[config.mk]
export PLATFORM = ihp-sg13g2
export DESIGN_NAME = muldiv_unit
export DESIGN_NICKNAME = d
export VERILOG_FILES = /design/src/rtl/muldiv_unit.sv
export SDC_FILE = /design/constraint.sdc
export NUM_CORES = 1
export LEC_CHECK = 0
export BUFFER_PORTS_ARGS = -buffer_cell sg13g2_buf_2
export CAP_MARGIN = 0
export CORE_MARGIN = 17
export CORE_UTILIZATION = 50
export CTS_CLUSTER_SIZE = 6
export DETAILED_ROUTE_END_ITERATION = 16
export PLACE_DENSITY = 0.68
export SLEW_MARGIN = 0
export SYNTH_ARGS = -nofsm -noshare
export SYNTH_HDL_FRONTEND = slang
export SYNTH_SLANG_ARGS = --single-unit
[constraint.sdc]
create_clock -name clk_i -period 3.13 [get_ports clk_i]
set_input_delay 0.1565 -clock clk_i [delete_from_list [all_inputs] [get_ports clk_i]]
set_output_delay 0.1565 -clock clk_i [all_outputs]
set_load 0.02 [all_outputs]
[src/rtl/muldiv_unit.sv]
// Iterative RV32M multiply/divide unit: shift-add multiply and restoring
// divide, one bit per cycle, with sign correction in a dedicated FIX state.
module muldiv_unit #(
  parameter int unsigned XLEN  = 32,
  parameter int unsigned TAG_W = 5
) (
  input  logic             clk_i,
  input  logic             rst_i,
  input  logic             valid_i,
  output logic             ready_o,
  input  logic [2:0]       funct3_i,
  input  logic [XLEN-1:0]  rs1_i,
  input  logic [XLEN-1:0]  rs2_i,
  input  logic [TAG_W-1:0] rd_i,
  input  logic             flush_i,
  output logic             busy_o,
  output logic             done_o,
  output logic [XLEN-1:0]  result_o,
  output logic [TAG_W-1:0] rd_o
);

  localparam int unsigned     CW       = $clog2(XLEN);
  localparam logic [CW-1:0]   CNT_LAST = CW'(XLEN - 1);
  localparam logic [XLEN-1:0] MOST_NEG = {1'b1, {(XLEN-1){1'b0}}};

  localparam logic [2:0] OP_MUL    = 3'b000;
  localparam logic [2:0] OP_MULH   = 3'b001;
  localparam logic [2:0] OP_MULHSU = 3'b010;
  localparam logic [2:0] OP_DIV    = 3'b100;
  localparam logic [2:0] OP_REM    = 3'b110;

  typedef enum logic [1:0] {IDLE, CALC, FIX, DONE} state_t;

  state_t state, state_next;

  // Captured operation
  logic [2:0]       op;
  logic [TAG_W-1:0] tag;
  logic             neg;
  logic [CW-1:0]    cnt;
  logic [XLEN-1:0]  mag_a;
  logic [XLEN-1:0]  mag_b;

  // Iteration registers
  logic [2*XLEN-1:0] prod;
  logic [XLEN:0]     rem;
  logic [XLEN-1:0]   quo;

  // Request decode
  logic            accept;
  logic            a_signed, b_signed;
  logic            sign_a, sign_b;
  logic [XLEN-1:0] a_abs, b_abs;
  logic            div_zero, div_ovf, special;
  logic [XLEN-1:0] special_res;
  logic            req_neg;

  // Iteration step values
  logic [XLEN:0]   mul_addend, mul_sum;
  logic [XLEN:0]   div_shift, div_diff;

  // Final correction values
  logic [2*XLEN-1:0] prod_fix;
  logic [XLEN-1:0]   quo_fix, rem_fix, fix_res;

  assign ready_o = (state == IDLE);
  assign busy_o  = (state != IDLE);
  assign done_o  = (state == DONE);
  assign accept  = valid_i && ready_o && !flush_i;

  // Decode the incoming request: signedness, magnitudes, special divide cases
  always_comb begin
    a_signed    = (funct3_i == OP_MULH) || (funct3_i == OP_MULHSU) ||
                  (funct3_i == OP_DIV)  || (funct3_i == OP_REM);
    b_signed    = (funct3_i == OP_MULH) || (funct3_i == OP_DIV) ||
                  (funct3_i == OP_REM);
    sign_a      = a_signed && rs1_i[XLEN-1];
    sign_b      = b_signed && rs2_i[XLEN-1];
    a_abs       = sign_a ? -rs1_i : rs1_i;
    b_abs       = sign_b ? -rs2_i : rs2_i;
    // Remainder takes the dividend's sign; product and quotient the xor
    req_neg     = (funct3_i[2] && funct3_i[1]) ? sign_a : (sign_a ^ sign_b);
    div_zero    = (rs2_i == '0);
    div_ovf     = !funct3_i[0] && (rs1_i == MOST_NEG) && (rs2_i == '1);
    special     = funct3_i[2] && (div_zero || div_ovf);
    special_res = '0;
    if (div_zero) begin
      special_res = funct3_i[1] ? rs1_i : '1;
    end else if (div_ovf) begin
      special_res = funct3_i[1] ? '0 : rs1_i;
    end
  end

  // One-bit step values for the shift-add multiply and restoring divide
  always_comb begin
    mul_addend = prod[0] ? {1'b0, mag_a} : '0;
    mul_sum    = {1'b0, prod[2*XLEN-1:XLEN]} + mul_addend;
    div_shift  = {rem[XLEN-1:0], quo[XLEN-1]};
    div_diff   = div_shift - {1'b0, mag_b};
  end

  // Sign correction and half / quotient / remainder selection
  always_comb begin
    prod_fix = neg ? -prod : prod;
    quo_fix  = neg ? -quo : quo;
    rem_fix  = neg ? -rem[XLEN-1:0] : rem[XLEN-1:0];
    if (op[2]) begin
      fix_res = op[1] ? rem_fix : quo_fix;
    end else if (op == OP_MUL) begin
      fix_res = prod_fix[XLEN-1:0];
    end else begin
      fix_res = prod_fix[2*XLEN-1:XLEN];
    end
  end

  // State register
  always_ff @(posedge clk_i or negedge rst_i) begin
    if (!rst_i) begin
      state <= IDLE;
    end else begin
      state <= state_next;
    end
  end

  // Next-state logic
  always_comb begin
    state_next = state;
    case (state)
      IDLE: if (accept) state_next = special ? DONE : CALC;
      CALC: begin
        if (flush_i) begin
          state_next = IDLE;
        end else if (cnt == CNT_LAST) begin
          state_next = FIX;
        end
      end
      FIX:     state_next = flush_i ? IDLE : DONE;
      DONE:    state_next = IDLE;
      default: state_next = IDLE;
    endcase
  end

  // Datapath: capture on accept, iterate in CALC, register result from FIX
  always_ff @(posedge clk_i or negedge rst_i) begin
    if (!rst_i) begin
      op       <= '0;
      tag      <= '0;
      neg      <= 1'b0;
      cnt      <= '0;
      mag_a    <= '0;
      mag_b    <= '0;
      prod     <= '0;
      rem      <= '0;
      quo      <= '0;
      result_o <= '0;
      rd_o     <= '0;
    end else begin
      case (state)
        IDLE: begin
          if (accept) begin
            op    <= funct3_i;
            tag   <= rd_i;
            neg   <= req_neg;
            cnt   <= '0;
            mag_a <= a_abs;
            mag_b <= b_abs;
            // Multiplier sits in the low half and shifts out as the product grows
            prod  <= {{XLEN{1'b0}}, b_abs};
            rem   <= '0;
            quo   <= a_abs;
            if (special) begin
              result_o <= special_res;
              rd_o     <= rd_i;
            end
          end
        end
        CALC: begin
          cnt <= cnt + CW'(1);
          if (op[2]) begin
            if (!div_diff[XLEN]) begin
              rem <= div_diff;
              quo <= {quo[XLEN-2:0], 1'b1};
            end else begin
              rem <= div_shift;
              quo <= {quo[XLEN-2:0], 1'b0};
            end
          end else begin
            prod <= {mul_sum, prod[XLEN-1:1]};
          end
        end
        FIX: begin
          if (!flush_i) begin
            result_o <= fix_res;
            rd_o     <= tag;
          end
        end
        default: ;
      endcase
    end
  end

endmodule
==> run metrics, run 1 <==
status=complete, no violations; detailed placer's ending HPWL=87020 um; endpoints failing hold=0; period utilization=91.97%; IO Pins=116; Reg2Reg Depth=16; register bit total from synthesis=245; crit end category=flop; WL Metal3=47100 um; setup tns final=0 ns; CTS Buf Count=50; fill count=4464; tap cell count=0; DP Cell Count=3143; Crit. Startpoint=quo[31]; ant diodes=0; Placed Instance Area=39390 um^2; CTS tree=done; critical path arrival=3.03 ns; synth cell count leaders=o21ai_1, nand2_1, buf_1; worst r2r dst=rem[2]; largest net degree at the start of global routing=9; die area=99040 um^2; number of global-route vias before repair=21510; DRC viols=0; Synth top area share=30.47%; DR WL/cell=33.42 um; TritonCTS sink count=245; worst vdd ir=9.577 mV; initial antenna violation count=0; max-fanout violation count=0; hold_buf cts=0; Leakage=2.426 uW; Syn-to-layout area delta=6.608%; Metal4 WL post-DR=9781 um; Antenna Nets Post-Route=0; Synth Flop Type=dfrbpq_1; std cell rows=73; Slew Viols, Final=0; unique cell type count in the Yosys netlist=37; max cap viols=0; Starting Density=50.94%; post-route design area=42000 um^2; Synth Cell Area=39400 um^2; DP Worst Slack=0.1744 ns; DR vias/cell=7.252; Final Power=17790 uW; GR Util All Layers=13.75%; DR iter-0 viols=2119; share of post-route cells with drive strength above 1=6.808%; top-count cell post-synth=o21ai_1; reg2reg setup slack=0.25 ns; Die Height=314.7 um; YS warnings=1; Fmax=0.3474 GHz; die extent in x=314.7 um; CP required=3.29 ns; Final Non-Filler Cells=3202; Worst Setup Start Kind=flop; Vias=23220; worst-path maximum fanout=8; setup violators final=0; GP Congestion=0.5739; Worst Tran Pin Value=0.5551 ns; final WL=107000 um; Routed Metal2 length=49900 um; top cells by area, synth=dfrbpq_1, o21ai_1, nand2_1; I/O Buffers=115; H-tree Lvls=3; grt total ovfl=0; Crit Path Class=flop to flop; Mean Syn Cell Area=12.60 um^2; largest area contributor in the netlist=dfrbpq_1; first-pass GRT wire length=157900 um; Crit Reg-Reg Startpoint=quo[31]; core area=77350 um^2; clock buffer depth=3; CTS root buf=buf_16; PwrDens=423.6 nW/um^2; Worst-path clk slew=0.02 ns; syn nets=3204; Worst-Skew Late Latency=0.28 ns; Syn Inst Count=3128; worst-case clock skew=0.009072 ns; crit path capture=rem[2]; Hold Crit Class=primary input to flop; Slew headroom=77.86%; nets=3272; Worst Setup Slack, final=0.2512 ns; register area share after synthesis=30.47%; Period minus WS final=2.879 ns; DR pass1 iterations=7
-- power breakdown --
| part | internal, uW | switching, uW | total [uW] |
|---|---|---|---|
| registers | 5820 | 985 | 6800 |
| clock network | 2640 | 1180 | 3830 |
| logic | 2660 | 4510 | 7170 |
-- cell families (layout without fill, tap and decap cells) --
group | count (synthesis) | after routing | share of synthesized area [%]
muxes | 61 | 61 | 2.860
and+or+nand+nor | 1245 | 1245 | 27.79
AOI/OAI and AO/OA | 764 | 764 | 18.98
xor gates and xnor gates | 242 | 242 | 8.916
buffers and inverters | 571 | 645 | 10.99
DFF | 245 | 245 | 30.47
-- layer usage --
| layer | part of all wire [%] | up-vias | track usage (%) |
|---|---|---|---|
| Metal5 | 0.22 | - | 0 |
| Metal4 | 9.1 | 29 | 1.391 |
| Metal3 | 44 | 1296 | 21.54 |
| Metal2 | 47 | 10990 | 33.32 |
| Metal1 | - | 10910 | - |
-- layout by cell type, fill, tap and decap left out, drive strengths merged, types with 41 or more instances in the layout --
| cell type | n |
|---|---|
| buf | 520 |
| o21ai | 418 |
| nand2 | 400 |
| dfrbpq | 245 |
| nor2 | 224 |
| a21oi | 177 |
| xnor2 | 170 |
| inv | 125 |
| nand3 | 120 |
| nor4 | 96 |
| a22oi | 83 |
| nor3 | 83 |
| xor2 | 72 |
| nand2b | 63 |
| mux2 | 60 |
| nand4 | 53 |
| and2 | 50 |
| a221oi | 47 |
| nor2b | 43 |
| or2 | 41 |
-- layout make-up --
type,count,area [um^2],share of cell area (%)
clock buffer,57,2586,6.156
clock inverter,1,5.443,0.01296
inverter,124,675.0,1.607
multi-input combinational,2312,23080,54.94
sequential,245,12000,28.57
timing repair buffer,463,3658,8.708
-- registers in the layout, summed over array words and instances, names as in the netlist, 32 cells and up --
signal,count
prod,64
quo,32
result_o,32
mag_b,32
rem,32
mag_a,32
-- critical path, stage by stage (launching register included) --
cell and delay [ns]:
dfrbpq_1 0.21, nor2b_1 0.19, a21oi_1 0.14, or2_1 0.15
a221oi_1 0.16, buf_2 0.14, nor3_2 0.08, nor4_1 0.29
nor4_1 0.15, nor4_1 0.27, nor4_1 0.10, a21oi_1 0.13
buf_2 0.16, buf_2 0.16, buf_1 0.24, o21ai_1 0.13
nand4_1 0.06
-- worst min-delay path by stage --
stage	from	endpoint	depth (start not counted)
final	flush_i	state[0]	2
after global routing	flush_i	state[1]	2
after CTS	flush_i	state[0]	2
after detailed placement	rd_o[1]	rd_o[1]	2
after global placement	rd_o[2]	rd_o[2]	2
after floorplan	rst_i	cnt[0]	0
-- through the flow --
step / hold slack, ns / utilization [%]
CTS: 0.01480 / 54.28
detailed placement: 0.2812 / 50.93
finish: 0.06942 / 54.30
floorplan: 0.2535 / -
global route: 0.02352 / 54.30
global placement: 0.2737 / 50.93
-- timing repair --
item	CTS	global route
endpoints found under the setup margin	0	23
setup buffers	0	1
resized for setup	0	1
Power figures use the tool's default switching activity.
==> inputs of run 2 (changes only) <==
--- a/config.mk
+++ b/config.mk
@@ -16,3 +16,4 @@
 export SYNTH_ARGS = -nofsm -noshare
 export SYNTH_HDL_FRONTEND = slang
 export SYNTH_SLANG_ARGS = --single-unit
+export TNS_END_PERCENT = 100
==> constraint.sdc (replaced) <==
create_clock -name clk_i -period 3.13 [get_ports clk_i]
set_input_delay 0.7825 -clock clk_i [delete_from_list [all_inputs] [get_ports clk_i]]
set_output_delay 0.7825 -clock clk_i [all_outputs]
set_load 0.02 [all_outputs]
==> run metrics, run 2 (synthesis results as in run 1) <==
status=complete, no violations; most common cell after layout, fill and taps aside=o21ai_1; WL Metal3=47280 um (+0.39%); DR pass1 iterations=5 (-2); Worst path slowest cell=nand4_1; initial antenna violation count=0 (unchanged); first-pass GRT wire length=159600 um (+1.1%); Leakage=2.416 uW (-0.40%); grt total ovfl=0 (unchanged); GR Util All Layers=13.90% (+0.15 points); CTS tree=done; Hold Crit Class=flop to flop; IO Pins=116 (unchanged); Worst Tran Pin Value=0.6657 ns (+0.1107 ns); reg2reg setup slack=0.26 ns (about the same); Worst-path clk slew=0.02 ns (about the same); max cap viols=0 (unchanged); worst-path maximum fanout=7 (-1); Worst Setup Start Kind=primary input; post-route design area=42240 um^2 (+0.56%); Placed Instance Area=39630 um^2 (+0.61%); period utilization=92.72% (+0.74 points); DP Worst Slack=-0.02853 ns (-0.2029 ns); Metal4 WL post-DR=10000 um (+2.2%); Crit Path Class=primary input to flop; DR WL/cell=33.29 um (-0.38%); Antenna Nets Post-Route=0 (unchanged); Starting Density=50.94% (unchanged); Vias=23110 (-0.50%); Final Non-Filler Cells=3229 (+0.84%); worst hold path startpoint=rd_o[0]; most frequent cells in the layout=o21ai_1, nand2_1, buf_1; Top reg by flops=prod; die extent in x=314.7 um (unchanged); Hold Path End=rd_o[0]; worst r2r dst=rem[3]; ant diodes=0 (unchanged); I/O Buffers=115 (unchanged); CTS Buf Count=50 (unchanged); max-fanout violation count=0 (unchanged); Routed Metal2 length=49930 um (about the same); max FFs per register=64 (unchanged); Crit Reg-Reg Startpoint=quo[31]; std cell rows=73 (unchanged); PwrDens=421.4 nW/um^2 (-0.53%); setup tns final=0 ns (unchanged); nets=3299 (+0.83%); DR iter-0 viols=2000 (-5.6%); Reg2Reg Depth=14 (-2); final WL=107500 um (+0.46%); CP required=3.28 ns (about the same); detailed placer's ending HPWL=87900 um (+1.0%); critical path arrival=3.05 ns (+0.02 ns); clock buffer depth=3 (unchanged); GP Congestion=0.5646 (-1.6%); Slew Viols, Final=0 (unchanged); setup violators final=0 (unchanged); largest net degree at the start of global routing=9 (unchanged); hold depth=2 (unchanged); Period minus WS final=2.902 ns (+0.02319 ns); TritonCTS sink count=245 (unchanged); Final Power=17800 uW (about the same); H-tree Lvls=3 (unchanged); DP Cell Count=3170 (+0.86%); core area=77350 um^2 (unchanged); number of global-route vias before repair=21670 (+0.72%); endpoints failing hold=0 (unchanged); cell with the most instances on the worst path=nor4_2; share of post-route cells with drive strength above 1=6.968% (+0.16 points); Worst path max stage delay=0.22 ns (-0.07 ns); worst-case clock skew=0.01579 ns (+0.006714 ns); Slew headroom=73.45% (-4.4 points); fill count=4462 (-0.045%); crit end category=flop; RSZ-0062 raised after global routing=false; worst vdd ir=33.73 mV (+250%); Fmax=0.3446 GHz (-0.80%); Syn-to-layout area delta=7.207%; die area=99040 um^2 (unchanged); crit-path cells=buf_2 -> nor4_2 -> nand3_1 -> nor3_2 -> and4_1 -> nand4_1 -> nor4_2 -> and2_1 -> nor2_2 -> nor4_2 -> nor2_2 -> buf_4 -> nor4_1 -> a21oi_1 -> nand2_1; Worst Setup Slack, final=0.2280 ns (-0.02319 ns); Die Height=314.7 um (unchanged); tap cell count=0 (unchanged); DRC viols=0 (unchanged); CTS root buf=buf_16; DR vias/cell=7.155 (-1.3%); Worst-Skew Late Latency=0.29 ns (about the same)
==> run 2: cell types whose count changed in the layout (fill, tap and decap cells not counted) <==
cell	previous run	this run
buf_1	329	349
buf_2	129	132
buf_4	2	5
buf_8	3	4
nor3_1	76	75
nor3_2	7	8
nor4_1	83	84
nor4_2	13	12
==> run 2: layout make-up <==
| cell class | instances | area (um^2) | share of cell area, % |
|---|---|---|---|
| Sequential cell | 245 | 12000 | 28.42 |
| Clock buffer | 57 | 2586 | 6.121 |
| Timing Repair Buffer | 490 | 3897 | 9.227 |
| Multi-Input combinational cell | 2312 | 23070 | 54.63 |
| Inverter | 124 | 675.0 | 1.598 |
| Clock inverter | 1 | 5.443 | 0.01289 |
==> run 2: per-layer routing <==
layer   up-vias  part of all wire (%)  GRT usage [%]
Metal5        -                  0.28        0.03127
Metal4       32                   9.3          1.730
Metal3     1265                    44          21.93
Metal2    10840                    46          33.13
Metal1    10970                     -              -
==> run 2: per-stage QoR <==
step / util (%) / hold WS (ns)
2_1_floorplan: - / 0.2725
3_3_place_gp: 51.24 / 0.2713
3_5_place_dp: 51.24 / 0.2774
4_1_cts: 54.59 / 0.2836
5_1_grt: 54.61 / 0.3082
6_report: 54.61 / 0.2861
==> run 2: worst max-delay path, delay by kind of cell <==
kind,cells,cell delay [ns]
simple gates,12,1.96
compound gates,1,0.08
buf+inv,2,0.23
==> run 2: report_power, final <==
part | total, uW | internal, uW | switching, uW
clock network | 3820 | 2640 | 1180
logic | 7130 | 2650 | 4480
registers | 6850 | 5820 | 1030
==> run 2: worst max path at each step <==
stage	to	start	slack, ns
floorplan	result_o[15]	rs2_i[1]	0.21
global placement	result_o[26]	rs2_i[1]	0.05
detailed placement	result_o[31]	rs2_i[1]	-0.03
CTS	result_o[30]	prod[0]	0.15
global route	rem[28]	quo[31]	0.01
finish	result_o[31]	rs2_i[1]	0.23
==> run 2: timing repair <==
action | in CTS | in global routing
gates resized for setup | 0 | 1
setup buffers | 0 | 1
hold buffers | 0 | 0
setup endpoints to repair | 0 | 6
==> inputs of run 3 (changes only) <==
--- a/config.mk
+++ b/config.mk
@@ -7,11 +7,11 @@
 export LEC_CHECK = 0
 export BUFFER_PORTS_ARGS = -buffer_cell sg13g2_buf_2
 export CAP_MARGIN = 0
-export CORE_MARGIN = 17
-export CORE_UTILIZATION = 50
+export CORE_MARGIN = 25
+export CORE_UTILIZATION = 64
 export CTS_CLUSTER_SIZE = 6
 export DETAILED_ROUTE_END_ITERATION = 16
-export PLACE_DENSITY = 0.68
+export PLACE_DENSITY = 0.84
 export SLEW_MARGIN = 0
 export SYNTH_ARGS = -nofsm -noshare
 export SYNTH_HDL_FRONTEND = slang
==> run metrics, run 3 (synthesis results as in run 1) <==
Pint=10890 uW (-2.0%); reg2reg setup slack=0.15 ns (-0.11 ns); Worst Tran Pin Value=0.5543 ns (-0.1115 ns); max FFs per register=64 (unchanged); worst r2r dst=result_o[31]; period utilization=95.08% (+2.4 points); CP required=3.33 ns (+0.05 ns); share of post-route cells with drive strength above 1=6.704% (-0.26 points); Worst Setup Slack, final=0.1540 ns (-0.07404 ns); worst hold path startpoint=rd_o[2]; max cap viols=0 (unchanged); IO Pins=116 (unchanged); WL Metal3=42500 um (-10%); tap cell count=0 (unchanged); GR Util All Layers=14.90% (+1.0 points); H-tree Lvls=3 (unchanged); number of global-route vias before repair=21460 (-0.95%); TritonCTS sink count=245 (unchanged); RSZ-0062 raised after global routing=false; Syn-to-layout area delta=6.442%; Crit Reg-Reg Startpoint=quo[13]; most frequent cells in the layout=o21ai_1, nand2_1, buf_1; hold depth=2 (unchanged); Crit. Startpoint=quo[13]; Clk network pwr share=20.4% (-1.1 points); ant diodes=0 (unchanged); CTS root buf=buf_8; setup violators final=0 (unchanged); share of power burned in registers=39.1% (+0.6 points); Logic pwr share=40.5% (+0.5 points); Vias=23800 (+3.0%); Worst Setup Start Kind=flop; worst vdd ir=10.21 mV (-70%); die area=88870 um^2 (-10%); Reg2Reg Depth=13 (-1); clock buffer depth=3 (unchanged); hold_buf cts=0 (unchanged); critical path arrival=3.18 ns (+0.13 ns); Period minus WS final=2.976 ns (+0.07404 ns); Slew Viols, Final=0 (unchanged); crit end category=flop; final WL=104300 um (-3.0%); Worst-Skew Late Latency=0.33 ns (+0.04 ns); most common cell after layout, fill and taps aside=o21ai_1; initial antenna violation count=0 (unchanged); status=complete, no violations; DR vias/cell=7.386 (+3.2%); nets=3292 (-0.21%); grt total ovfl=0 (unchanged); Worst-path clk slew=0.02 ns (about the same); sw frac=37.78% (+0.21 points); std cell rows=65 (-11%); worst-path maximum fanout=6 (-1); Die Height=298.1 um (-5.3%); Final Power=17500 uW (-1.7%); Hold Crit Class=flop to flop; DR pass1 iterations=5 (unchanged); Antenna Nets Post-Route=0 (unchanged); I/O Buffers=115 (unchanged); Crit Path Class=flop to flop; Top reg by flops=prod; DR WL/cell=32.37 um (-2.8%); Leakage=1.440 uW (-40%); Routed Metal2 length=45690 um (-8.5%); Slew headroom=77.89% (+4.4 points); DR iter-0 viols=2693 (+35%); Fmax=0.3360 GHz (-2.5%); first-pass GRT wire length=155400 um (-2.6%); fill count=2931 (-34%); GP Congestion=0.6027 (+6.7%); DP Worst Slack=-0.1380 ns (-0.1095 ns); Metal4 WL post-DR=14440 um (+44%); P_sw=6611 uW (-1.1%); Starting Density=64.87% (+14 points); detailed placer's ending HPWL=84480 um (-3.9%); worst-case clock skew=0.01277 ns (-0.003017 ns); DRC viols=0 (unchanged); largest net degree at the start of global routing=9 (unchanged); CTS Buf Count=50 (unchanged); max-fanout violation count=0 (unchanged); die extent in x=298.1 um (-5.3%); PwrDens=417.3 nW/um^2 (-0.98%); CTS tree=done; endpoints failing hold=0 (unchanged); crit path capture=result_o[31]; core area=60740 um^2 (-21%)
## run 3: changes by cell type in the layout (fill, tap and decap cells not counted)
cell,change
buf_4,-2
nand2_1,-1
buf_16,-9
buf_1,+3
buf_8,+7
buf_2,-6
nand2_2,+1
## run 3: worst min-delay path by stage
stage,to,slack [ns]
after floorplan,mag_b[16],0.27
after global placement,rd_o[2],0.27
after detailed placement,rd_o[2],0.28
after CTS,rd_o[2],0.29
after global routing,cnt[1],0.30
final,rd_o[2],0.29
## run 3: timing repair
item / in CTS / in global routing
gates resized for setup: 0 / 2
setup endpoints to repair: 0 / 30
setup buffers: 0 / 6
## run 3: layout make-up
cell class	count	area, um^2	share of cell area, %
multi-input combinational	2312	23080	55.03
timing repair buffer	483	3788	9.034
sequential	245	12000	28.62
clock buffer	57	2390	5.698
clock inverter	1	5.443	0.01298
inverter	124	675.0	1.609
## run 3: per-layer routing
layer | part of all wire, % | track usage [%] | vias to the layer above
Metal2 | 44 | 36.33 | 10860
Metal1 | - | - | 10940
Metal5 | 1.6 | 0.6013 | -
Metal3 | 41 | 21.61 | 1899
Metal4 | 14 | 2.806 | 100
## run 3: power groups by stage
stage	clock [uW]	sequential [uW]	combinational (uW)
after floorplan	0	6130	5720
after global placement	0	6780	6540
after detailed placement	0	6830	6800
after CTS	3540	6810	6860
after global routing	3670	6940	7630
final	3560	6840	7090
## run 3: worst max-delay path: stages, from the launching register on
cell and delay (ns):
dfrbpq_1 0.23, or4_1 0.25, nor4_1 0.37, nand4_1 0.35, or3_1 0.27, nor4_1 0.19, and2_1 0.18, nand2b_1 0.16
nor2_1 0.19, a21oi_1 0.13, xnor2_1 0.11, a221oi_1 0.19, nand3_1 0.16, nand2_1 0.07
## run 3: through the flow
stage / util (%) / hold WS (ns) / setup TNS, ns / cells / area, um^2
3_5_place_dp: 65.00 / 0.2805 / -2.368 / 3158 / 39480
2_1_floorplan: - / 0.2725 / 0 / 3128 / 39400
6_report: 69.05 / 0.2857 / 0 / 3222 / 41940
3_3_place_gp: 65.00 / 0.2693 / -0.03569 / 3158 / 39480
4_1_cts: 68.94 / 0.2868 / 0 / 3216 / 41870
5_1_grt: 69.05 / 0.3035 / 0 / 3222 / 41940
